$ cat config.mk
export PLATFORM = ihp-sg13g2
export DESIGN_NAME = fifo_rd_ctrl_flat
export DESIGN_NICKNAME = d
export VERILOG_FILES = /design/src/rtl/fifo_rd_ctrl_pkg.sv /design/src/rtl/fifo_rd_ctrl_if.sv /design/src/rtl/fifo_rd_ctrl_gray2bin_dec.sv /design/src/rtl/fifo_rd_ctrl.sv /design/src/flat_wrapper.sv
export SDC_FILE = /design/constraint.sdc
export NUM_CORES = 1
export LEC_CHECK = 0
export BUFFER_PORTS_ARGS = -buffer_cell sg13g2_buf_4
export CORE_AREA = 22 22 85 88
export DETAILED_ROUTE_END_ITERATION = 10
export DIE_AREA = 0 0 107 110
export PLACE_DENSITY = 0.65
export SLEW_MARGIN = 10
export SYNTH_ARGS = -nofsm -noshare
export SYNTH_HDL_FRONTEND = slang
export SYNTH_SLANG_ARGS = --single-unit
$ cat constraint.sdc
create_clock -name R_CLK -period 1.8 [get_ports R_CLK]
set_input_delay 0.18 -clock R_CLK [delete_from_list [all_inputs] [get_ports R_CLK]]
set_output_delay 0.18 -clock R_CLK [all_outputs]
set_load 0.01 [all_outputs]
$ cat src/rtl/fifo_rd_ctrl_pkg.sv
`default_nettype none
// ============================================================================
// fifo_rd_ctrl_pkg : shared async-FIFO constants and Gray-code helpers
// Revision: 1.0
// ============================================================================
package fifo_rd_ctrl_pkg;

   localparam int c_ADDR_WD = 3;

   // Width-agnostic: callers zero-extend to 32 bits and truncate the result.
   function automatic logic [31:0] bin2gray(input logic [31:0] b);
      return b ^ (b >> 1);
   endfunction

   function automatic logic [31:0] gray2bin(input logic [31:0] g, input int w);
      logic [31:0] b;
      b = '0;
      for (int i = 31; i >= 0; i--) begin
         if (i == w - 1)
            b[i] = g[i];
         else if (i < w - 1)
            b[i] = b[i+1] ^ g[i];
      end
      return b;
   endfunction

endpackage
`default_nettype wire

$ cat src/rtl/fifo_rd_ctrl_if.sv
`default_nettype none
// ============================================================================
// fifo_rd_ctrl_if : read-side handshake and status bundle of the async FIFO
// Revision: 1.0
// ============================================================================
interface fifo_rd_ctrl_if
   import fifo_rd_ctrl_pkg::*;
#(
   parameter int ADDR_WD = c_ADDR_WD
);
   logic               R_INC;
   logic [ADDR_WD:0]   w2r_ptr;
   logic [ADDR_WD:0]   gray_rd_ptr;
   logic [ADDR_WD-1:0] rd_addr;
   logic               EMPTY;
   logic               ALMOST_EMPTY;
   logic [ADDR_WD:0]   RD_LEVEL;
   logic               RD_ACK;
   logic               UNDERFLOW;

   // master: the read-side user; slave: the controller itself
   modport master (
      output R_INC, w2r_ptr,
      input  gray_rd_ptr, rd_addr, EMPTY, ALMOST_EMPTY, RD_LEVEL, RD_ACK, UNDERFLOW
   );

   modport slave (
      input  R_INC, w2r_ptr,
      output gray_rd_ptr, rd_addr, EMPTY, ALMOST_EMPTY, RD_LEVEL, RD_ACK, UNDERFLOW
   );
endinterface
`default_nettype wire

$ cat src/rtl/fifo_rd_ctrl_gray2bin_dec.sv
`default_nettype none
// ============================================================================
// gray2bin_dec : combinational Gray-to-binary prefix-XOR decoder
// Revision: 1.0
// ============================================================================
module gray2bin_dec #(
   parameter int WIDTH = 4
) (
   input  wire logic [WIDTH-1:0] gray,
   output logic      [WIDTH-1:0] bin
);
   for (genvar i = 0; i < WIDTH; i++) begin : g_bit
      assign bin[i] = ^gray[WIDTH-1:i];
   end
endmodule
`default_nettype wire

$ cat src/rtl/fifo_rd_ctrl.sv
`default_nettype none
// ============================================================================
// fifo_rd_ctrl : read-domain pointer, Gray export and registered status flags
// Revision: 1.0
// ============================================================================
module fifo_rd_ctrl
   import fifo_rd_ctrl_pkg::*;
#(
   parameter int ADDR_WD   = c_ADDR_WD,
   parameter int AEMPTY_TH = 2
) (
   input  wire logic          R_CLK,
   input  wire logic          R_RST,
   fifo_rd_ctrl_if.slave      bus
);
   localparam int c_PW = ADDR_WD + 1;

   logic [c_PW-1:0]    r_rd_ptr;
   logic [c_PW-1:0]    r_gray_rd_ptr;
   logic [ADDR_WD-1:0] r_rd_addr;
   logic [c_PW-1:0]    r_rd_level;
   logic               r_empty;
   logic               r_almost_empty;
   logic               r_rd_ack;
   logic               r_underflow;

   logic               w_rd_en;
   logic [c_PW-1:0]    w_rd_ptr_next;
   logic [c_PW-1:0]    w_gray_next;
   logic [c_PW-1:0]    w_wr_bin;
   logic [c_PW-1:0]    w_level_next;

   gray2bin_dec #(
      .WIDTH (c_PW)
   ) u_w2r_dec (
      .gray  (bus.w2r_ptr),
      .bin   (w_wr_bin)
   );

   // Read acceptance uses the registered flag, so RD_ACK and UNDERFLOW exclude each other.
   assign w_rd_en       = bus.R_INC & ~r_empty;
   assign w_rd_ptr_next = r_rd_ptr + c_PW'(w_rd_en);
   assign w_gray_next   = c_PW'(bin2gray(32'(w_rd_ptr_next)));
   assign w_level_next  = w_wr_bin - w_rd_ptr_next;

   always_ff @(posedge R_CLK or negedge R_RST) begin
      if (!R_RST) begin
         r_rd_ptr       <= '0;
         r_gray_rd_ptr  <= '0;
         r_rd_addr      <= '0;
         r_rd_level     <= '0;
         r_empty        <= 1'b1;
         r_almost_empty <= 1'b1;
         r_rd_ack       <= 1'b0;
         r_underflow    <= 1'b0;
      end else begin
         r_rd_ptr       <= w_rd_ptr_next;
         r_gray_rd_ptr  <= w_gray_next;
         r_rd_addr      <= w_rd_ptr_next[ADDR_WD-1:0];
         r_rd_level     <= w_level_next;
         // Comparing in Gray space lets EMPTY assert on the edge that drains the last entry.
         r_empty        <= (w_gray_next == bus.w2r_ptr);
         r_almost_empty <= (w_level_next <= c_PW'(AEMPTY_TH));
         r_rd_ack       <= w_rd_en;
         r_underflow    <= bus.R_INC & r_empty;
      end
   end

   assign bus.gray_rd_ptr  = r_gray_rd_ptr;
   assign bus.rd_addr      = r_rd_addr;
   assign bus.RD_LEVEL     = r_rd_level;
   assign bus.EMPTY        = r_empty;
   assign bus.ALMOST_EMPTY = r_almost_empty;
   assign bus.RD_ACK       = r_rd_ack;
   assign bus.UNDERFLOW    = r_underflow;
endmodule
`default_nettype wire
$ cat src/flat_wrapper.sv
// flat-port wrapper written by rule: the top's interface ports become plain ports
module fifo_rd_ctrl_flat import fifo_rd_ctrl_pkg::*;
#(
   parameter int ADDR_WD   = c_ADDR_WD,
   parameter int AEMPTY_TH = 2
)
  (R_CLK, R_RST, bus_R_INC, bus_w2r_ptr, bus_gray_rd_ptr, bus_rd_addr, bus_EMPTY, bus_ALMOST_EMPTY, bus_RD_LEVEL, bus_RD_ACK, bus_UNDERFLOW);
  fifo_rd_ctrl_if #(.ADDR_WD(ADDR_WD)) bus_i ();
  input  wire logic R_CLK;
  input  wire logic R_RST;
  input wire logic [$bits(bus_i.R_INC)-1:0] bus_R_INC;
  input wire logic [$bits(bus_i.w2r_ptr)-1:0] bus_w2r_ptr;
  output wire logic [$bits(bus_i.gray_rd_ptr)-1:0] bus_gray_rd_ptr;
  output wire logic [$bits(bus_i.rd_addr)-1:0] bus_rd_addr;
  output wire logic [$bits(bus_i.EMPTY)-1:0] bus_EMPTY;
  output wire logic [$bits(bus_i.ALMOST_EMPTY)-1:0] bus_ALMOST_EMPTY;
  output wire logic [$bits(bus_i.RD_LEVEL)-1:0] bus_RD_LEVEL;
  output wire logic [$bits(bus_i.RD_ACK)-1:0] bus_RD_ACK;
  output wire logic [$bits(bus_i.UNDERFLOW)-1:0] bus_UNDERFLOW;
  assign bus_i.R_INC = bus_R_INC;
  assign bus_i.w2r_ptr = bus_w2r_ptr;
  assign bus_gray_rd_ptr = bus_i.gray_rd_ptr;
  assign bus_rd_addr = bus_i.rd_addr;
  assign bus_EMPTY = bus_i.EMPTY;
  assign bus_ALMOST_EMPTY = bus_i.ALMOST_EMPTY;
  assign bus_RD_LEVEL = bus_i.RD_LEVEL;
  assign bus_RD_ACK = bus_i.RD_ACK;
  assign bus_UNDERFLOW = bus_i.UNDERFLOW;
  fifo_rd_ctrl #(.ADDR_WD(ADDR_WD), .AEMPTY_TH(AEMPTY_TH)) u_core (.R_CLK(R_CLK), .R_RST(R_RST), .bus(bus_i));
endmodule
; ---- After elaboration in Yosys (flattened, before gate mapping)
; Index checks and enable logic that the tools add are counted.
; W data, S select, Z words.
[word_totals]
register_bits = 19
out_inout_bits = 15
[op_classes]
add_sub_neg = 2
magnitude_cmp = 1
n_eq_ne = 1
bitwise_logic = 4
n_reduce_logical = 3
[ops]
columns = op, count
row1 = $add A4 B1 Y4, 1
row2 = $eq A4 B4 Y1, 1
row3 = $le A4 B2 Y1 const B, 1
row4 = $reduce_xor A4 Y1, 1
row5 = $sub A4 B4 Y4, 1
row6 = $xor A4 B3 Y4, 1
row7 = $reduce_xor A3 Y1, 1
row8 = $and A1 B1 Y1, 2
row9 = $reduce_xor A2 Y1, 1
row10 = $not A1 Y1, 1

; ---- Depth between registers and ports, before layout
; Gate-level depths: netlist of the first run.
[logic_depth]
depth_word = 5
mapped_depth = 8
ltp_nobuf = 6

; ---- Hierarchy
; From an unflattened synthesis of the first run, not the netlist that was laid out.
[hier_totals]
cells_unflattened = 95
area_unflattened_um2 = 1676.5
[modules_own_cells]
columns = module, instances, cells_each, area_per_inst_um2, seq_area_each_um2
row1 = fifo_rd_ctrl, 1, 90, 1611.1, 734.8
row2 = gray2bin_dec, 1, 5, 65.3, 0.0

; ---- Worst setup path after synthesis of the first run
; Ideal clock, no wire load.
[synth_timing]
kind = register -> register
start = register, netlist name u_core.bus.rd_addr[0]
end = register u_core.r_empty (netlist: u_core.bus.EMPTY)
setup_time_ns = 0.119
t_arrival_ns = 1.117
path_slack_ns = 0.564
stages_incl_launch_ff = 7
path_buffers = 0
synth_period_minus_slack_ns = 1.236
cell_sequence = dfrbpq_1 -> nand4_1 -> xnor2_1 -> mux2_1 -> a221oi_1 -> a21o_1 -> or2_1
[synth_lines]
columns = element, line
row1 = to (signal assigned), fifo_rd_ctrl.sv:62  ; r_empty <= (w_gray_next == bus.w2r_ptr);
row2 = to (decl), fifo_rd_ctrl.sv:22  ; logic r_empty;

==> impl_metrics.yaml, run 1 <==
power_and_ir_drop:
  power_report.internal_total_uw: 1120
  power_density_relative_to_cell_area_nw_per_um2: 769.8
  peakVddDrop_uv: 1985
  switching_share_pct: 30.76
  clkPwrFrac_pct: 7.6
  sequentialPowerShare_pct: 45.3
  power.leakage_uw: 0.1326
  combinationalPowerShare_pct: 47.1
  netSwitchingPower_uw: 497.4
placed_design:
  detailedPlacementHpwl_um: 2584
  port_buffers: 21
  place_area_um2: 2050
  gp_congestion: 0.4674
  dpl_worst_slack_ps: 388.3
worst_setup_path:
  worst-endpoint-required_ps: 1860
  element_type_at_the_critical_path_start: "flop"
  worst-path-buf-inv: 0
  crit-reg2reg-launch: "u_core.bus.rd_addr[0]"
  critical-path-top-delay-family: "simple AND/OR/NAND/NOR gates"
  setup.worst_path.end_class: "flop"
  crit_start: "u_core.bus.rd_addr[0]"
  slowest_delay_ps: 300
  cp_max_fo: 8
  critical-path-slowest-cell: "nand4_1"
  critical_path_class: "flop to flop"
  cp_data_arrival_time_ps: 1500
  worstPathCellList: "nand4_1 -> xnor2_1 -> mux2_1 -> a221oi_1 -> a21o_1 -> or2_1"
global_routing:
  via_count_of_the_first_global_routing_pass: 837
  track_usage_pct: 4.133
  grt_antenna_before_repair: 0
  grt_start_max_net_pins: 9
  globalRouteOverflowTotal: 0
  grt_pass1_wl_um: 5277
cells_and_area:
  diodes: 0
  stdcell_area_um2: 2101
  nets: 146
  layout_stage_area_growth_over_the_synthesis_result_pct: 16.97
  post_route_cells_drive_above_1_share_pct: 18.84
clocking:
  clockBufferDepth: 2
  cts-buffers-inserted: 5
  cts_tree: "built"
  path_clk_slew_ps: 50
  clk_latency_ps: 170
  cts.root.buffer_cell: "buf_2"
  cts_hold_repair.buffers: 0
  cts_repair_resize_count: 0
  h-tree-depth: 2
  post-cts-setup-buffer-count: 0
  tritoncts_sinks: 15
min_path:
  min-delay-start: "bus_R_INC"
  min_path_type: "input pin to flop"
yosys:
  cell_count_after_synthesis: 110
  synth.most_common_cell: "dfrbpq_1"
  ys_ff_latch: 15
  synth.area.top_cells: "dfrbpq_1 (41%), xnor2_1 (9.7%), mux2_1 (4.0%)"
  yosysUniqueCellTypes: 27
  yosys.area_share.simple_pct: 19.60
  synthMuxAreaShare_pct: 6.162
  synth_comb_area_leader: "simple AND/OR/NAND/NOR gates"
  sequential_cell_area_fraction_in_the_yosys_report_pct: 40.91
  synth_compound_gate_area_share_pct: 13.02
  postSynthNetCount: 117
  cell_area_after_synthesis_um2: 1796
  netlist_top_cells_count: "dfrbpq_1 (15), xnor2_1 (12), nand2_1 (9)"
  synthDominantCellAreaShare_pct: 40.91
  synth-warning-count: 1
  synth_xor_area_share_pct: 12.12
  syn_area_per_cell_um2: 16.33
  synth_top_area_cell: "dfrbpq_1"
  ys_dominant_reg_cell: "dfrbpq_1"
route:
  detailedRoute.firstIterationViolations: 63
  detail_route_antenna_nets: 0
  route.detailed.wl_per_inst_um: 23.15
  routed_wirelength_um: 3195
  detail_route.first_pass.iterations: 4
  route.detailed.drc: 0
  dr_total_vias: 862
  via_per_inst: 6.246
timing:
  fin_worst_skew_ps: 3.640
  timing.fmax_mhz: 697.4
  slew_headroom_pct: 88.57
  final_min_period_over_clock_period_pct: 79.66
  report.final.hold_viol_count: 0
  rsz_0062_raised_after_global_routing: "false"
  fanout_violations: 0
  min_period_ps: 1434
  timing_max_transition_violations_final: 0
  fin_tns_setup_ps: 0
  setup_ws_ps: 366.1
  finalSetupViolCount: 0
  worstMarginPinSlew_ps: 286.6
floorplan:
  floorplan.rows: 17
  floorplan.initialDensity_pct: 44.45
  io_pins: 22
  fp.coreArea_um2: 4041
  tapCellCount: 0
  die_width_um: 107
  dieHeight_um: 110
  die_area_um2: 11770
outcome:
  status: "complete, no violations"
job:
  cap_viol_max_count: 0
==> power by group through the flow <==
stage | combinational, uW | sequential, uW | clock, uW
final | 761 | 733 | 123
after floorplan | 487 | 746 | 0
after CTS | 772 | 736 | 128
after global placement | 761 | 734 | 0
after detailed placement | 770 | 740 | 0
after global routing | 849 | 747 | 137
==> metrics by stage <==
| stage | power [uW] | cells | utilization [%] | hold slack (ps) |
|---|---|---|---|---|
| finish | 1617 | 138 | 52.00 | 178.7 |
| global route | 1733 | 138 | 52.00 | 169.1 |
| floorplan | 1232 | 110 | - | 270.1 |
| global placement | 1495 | 132 | 50.74 | 304.6 |
| CTS | 1636 | 138 | 52.00 | 171.1 |
| detailed placement | 1511 | 132 | 50.74 | 310.3 |
==> registers in the layout, indices dropped and copies added (netlist names) <==
name	cells
u_core.bus.UNDERFLOW	1
u_core.bus.ALMOST_EMPTY	1
u_core.r_rd_ptr	1
u_core.bus.RD_LEVEL	4
u_core.bus.RD_ACK	1
u_core.bus.gray_rd_ptr	4
u_core.bus.rd_addr	2
u_core.bus.EMPTY	1
==> cells by family after synthesis <==
| family | count (synthesis) |
|---|---|
| compound gates | 21 |
| xor+xnor | 15 |
| buf+inv | 14 |
| flops | 15 |
| mux | 5 |
| simple gates | 40 |
==> layout make-up <==
| cell class | instances | area, um2 |
|---|---|---|
| clock buffers | 5 | 45.36 |
| clock inverters | 1 | 5.443 |
| fillers | 242 | 1940 |
| inverters | 7 | 38.10 |
| multi-input cells | 81 | 914.5 |
| flip-flops and latches | 15 | 734.8 |
| repair buffers | 29 | 362.9 |
==> cells in the final DEF, fill, tap and decap left out, drive strengths merged, types with 4 or more instances in the layout <==
| master | count |
|---|---|
| a21o | 4 |
| a221oi | 4 |
| a22oi | 4 |
| and2 | 4 |
| buf | 34 |
| dfrbpq | 15 |
| inv | 8 |
| mux2 | 4 |
| nand2 | 9 |
| nand2b | 5 |
| nor2 | 8 |
| o21ai | 7 |
| xnor2 | 12 |
==> per-layer routing <==
layer   wire length [um]  track usage [%]
Metal2              1671            10.95
Metal3              1426            6.115
Metal4                97                0
Metal5                 0                0
==> path summary, 6_finish.rpt <==
path / to / slack, ps / depth (start not counted)
setup / recovery: u_core.bus.EMPTY / 370 / 6
hold / removal: u_core.bus.UNDERFLOW / 180 / 2
setup reg to reg: u_core.bus.EMPTY / 370 / 6
hold reg to reg: u_core.bus.UNDERFLOW / 330 / 1
max in group asynchronous: u_core.bus.gray_rd_ptr[1] / 1300 / 2
min in group asynchronous: u_core.r_rd_ptr[2] / 220 / 1
Note: power is estimated with default switching activity, not from simulation.
==> run 2: changes to the inputs <==
--- a/config.mk
+++ b/config.mk
@@ -9,7 +9,7 @@
 export CORE_AREA = 22 22 85 88
 export DETAILED_ROUTE_END_ITERATION = 10
 export DIE_AREA = 0 0 107 110
-export PLACE_DENSITY = 0.65
+export PLACE_DENSITY = 0.68
 export SLEW_MARGIN = 10
 export SYNTH_ARGS = -nofsm -noshare
 export SYNTH_HDL_FRONTEND = slang
==> constraint.sdc (replaced) <==
create_clock -name R_CLK -period 1.3 [get_ports R_CLK]
set_input_delay 0.13 -clock R_CLK [delete_from_list [all_inputs] [get_ports R_CLK]]
set_output_delay 0.13 -clock R_CLK [all_outputs]
set_load 0.01 [all_outputs]
==> run 2 against run 1 <==
  * Register-to-register slack got worse by 260 ps
  * Non-clock buffer count rose by 4
  * Clock skew rose by 2.7 ps
  * Via count fell by 3.2%
  * Critical path type unchanged
==> impl_metrics.yaml, run 2 (synthesis gave the netlist of run 1 again) <==
route:
  routed_wirelength_um: 3139
  route.detailed.drc: 0
  dr_total_vias: 834
  detail_route.first_pass.iterations: 4
  via_per_inst: 5.873
  route.detailed.wl_per_inst_um: 22.11
  detailedRoute.firstIterationViolations: 53
  detail_route_antenna_nets: 0
timing:
  fin_tns_setup_ps: 0
  report.final.hold_viol_count: 0
  finalSetupViolCount: 0
  timing.fmax_mhz: 837.7
  fanout_violations: 0
  timing_max_transition_violations_final: 0
  worstMarginPinSlew_ps: 229.6
  rsz_0062_raised_after_global_routing: "false"
  final_min_period_over_clock_period_pct: 91.83
  fin_worst_skew_ps: 6.369
  slew_headroom_pct: 90.84
  setup_ws_ps: 106.2
  min_period_ps: 1194
clocking:
  clockBufferDepth: 2
  cts_tree: "built"
  tritoncts_sinks: 15
  h-tree-depth: 2
  cts-buffers-inserted: 5
  clk_latency_ps: 170
  path_clk_slew_ps: 40
  cts.root.buffer_cell: "buf_2"
floorplan:
  die_area_um2: 11770
  io_pins: 22
  fp.coreArea_um2: 4041
  die_width_um: 107
  tapCellCount: 0
  floorplan.initialDensity_pct: 44.45
  dieHeight_um: 110
  floorplan.rows: 17
cells_and_area:
  fin_util_pct: 52.81
  layout_common_cells: "buf_4 (21), dfrbpq_1 (14), xnor2_1 (12), buf_1 (12), nand2_1 (9)"
  multi_input_area_um2: 916.3
  sequential_cell_area_um2: 736.6
  layout_stage_area_growth_over_the_synthesis_result_pct: 18.79
  layout.cells.most_common: "buf_4"
  post_route_cells_drive_above_1_share_pct: 19.72
  diodes: 0
  fillers: 224
  nets: 150
worst_setup_path:
  crit_start: "u_core.bus.EMPTY"
  setup.worst_path.end_class: "flop"
  cp_max_fo: 7
  critical_path_class: "flop to flop"
  worst-endpoint-required_ps: 1360
  cp_data_arrival_time_ps: 1250
  element_type_at_the_critical_path_start: "flop"
  crit-reg2reg-launch: "u_core.bus.EMPTY"
global_routing:
  globalRouteOverflowTotal: 0
  grt_start_max_net_pins: 9
  via_count_of_the_first_global_routing_pass: 842
  grt_antenna_before_repair: 0
  grt_pass1_wl_um: 5032
  track_usage_pct: 3.963
power_and_ir_drop:
  power_report.internal_total_uw: 1574
  sequentialPowerShare_pct: 45.6
  combinationalPowerShare_pct: 46.8
  totalPowerFinal_uw: 2265
  netSwitchingPower_uw: 691.8
  switching_share_pct: 30.54
  clkPwrFrac_pct: 7.6
  peakVddDrop_uv: 3309
  power.leakage_uw: 0.1332
  power_density_relative_to_cell_area_nw_per_um2: 1062
min_path:
  min-delay-start: "bus_R_INC"
  min_path_type: "input pin to flop"
placed_design:
  detailedPlacementHpwl_um: 2571
  dpl_worst_slack_ps: 74.09
  port_buffers: 21
  gp_congestion: 0.4767
outcome:
  status: "complete, no violations"
job:
  cap_viol_max_count: 0
-- run 2: final cells by class --
class | count | area share (%)
clock buffers | 5 | 2.126
clock inverters | 1 | 0.2551
inverters | 7 | 1.786
multi-input cells | 81 | 42.94
flip-flops and latches | 15 | 34.52
repair buffers | 33 | 18.37
-- run 2: final timing paths --
check / end / slack (ps) / cells after the start
setup / recovery: u_core.bus.EMPTY / 110 / 6
hold / removal: u_core.bus.UNDERFLOW / 130 / 2
setup reg to reg: u_core.bus.EMPTY / 110 / 6
hold reg to reg: u_core.bus.UNDERFLOW / 340 / 1
max in group asynchronous: u_core.bus.RD_LEVEL[1] / 850 / 2
min in group asynchronous: u_core.bus.gray_rd_ptr[2] / 170 / 1
-- run 2: metal layers --
layer | wire (um) | up-vias | part of all wire [%] | GRT usage [%]
Metal4 | 104 | 0 | 3.3 | 0
Metal1 | - | 454 | - | -
Metal2 | 1681 | 364 | 54 | 10.50
Metal3 | 1354 | 16 | 43 | 5.860
Metal5 | 0 | - | 0 | 0
-- run 2: power groups by stage --
stage          clock network, uW  logic, uW  registers, uW
5_1_grt                      198       1170           1050
2_1_floorplan                  0        674           1030
3_5_place_dp                   0       1060           1040
3_3_place_gp                   0       1050           1030
4_1_cts                      181       1070           1030
6_report                     173       1060           1030
-- run 2: per-stage QoR --
stage	hold slack, ps	instances	instance area (um2)
after global routing	117.2	142	2134
after detailed placement	309.3	135	2072
final	133.3	142	2134
after floorplan	220.1	110	1796
after CTS	125.3	141	2123
after global placement	302.8	135	2072
-- run 2: critical path, stage by stage, from the launching register on --
cell and delay [ps]:
dfrbpq_1 250, nand4_1 210, xnor2_1 150, mux2_1 130, a221oi_1 170, a21o_1 110, or2_1 70
-- run 2: what timing repair did --
action	4_1_cts	5_1_grt
hold buffers	0	0
endpoints found under the setup margin	0	3
setup buffers	0	1
gates resized for setup	0	2
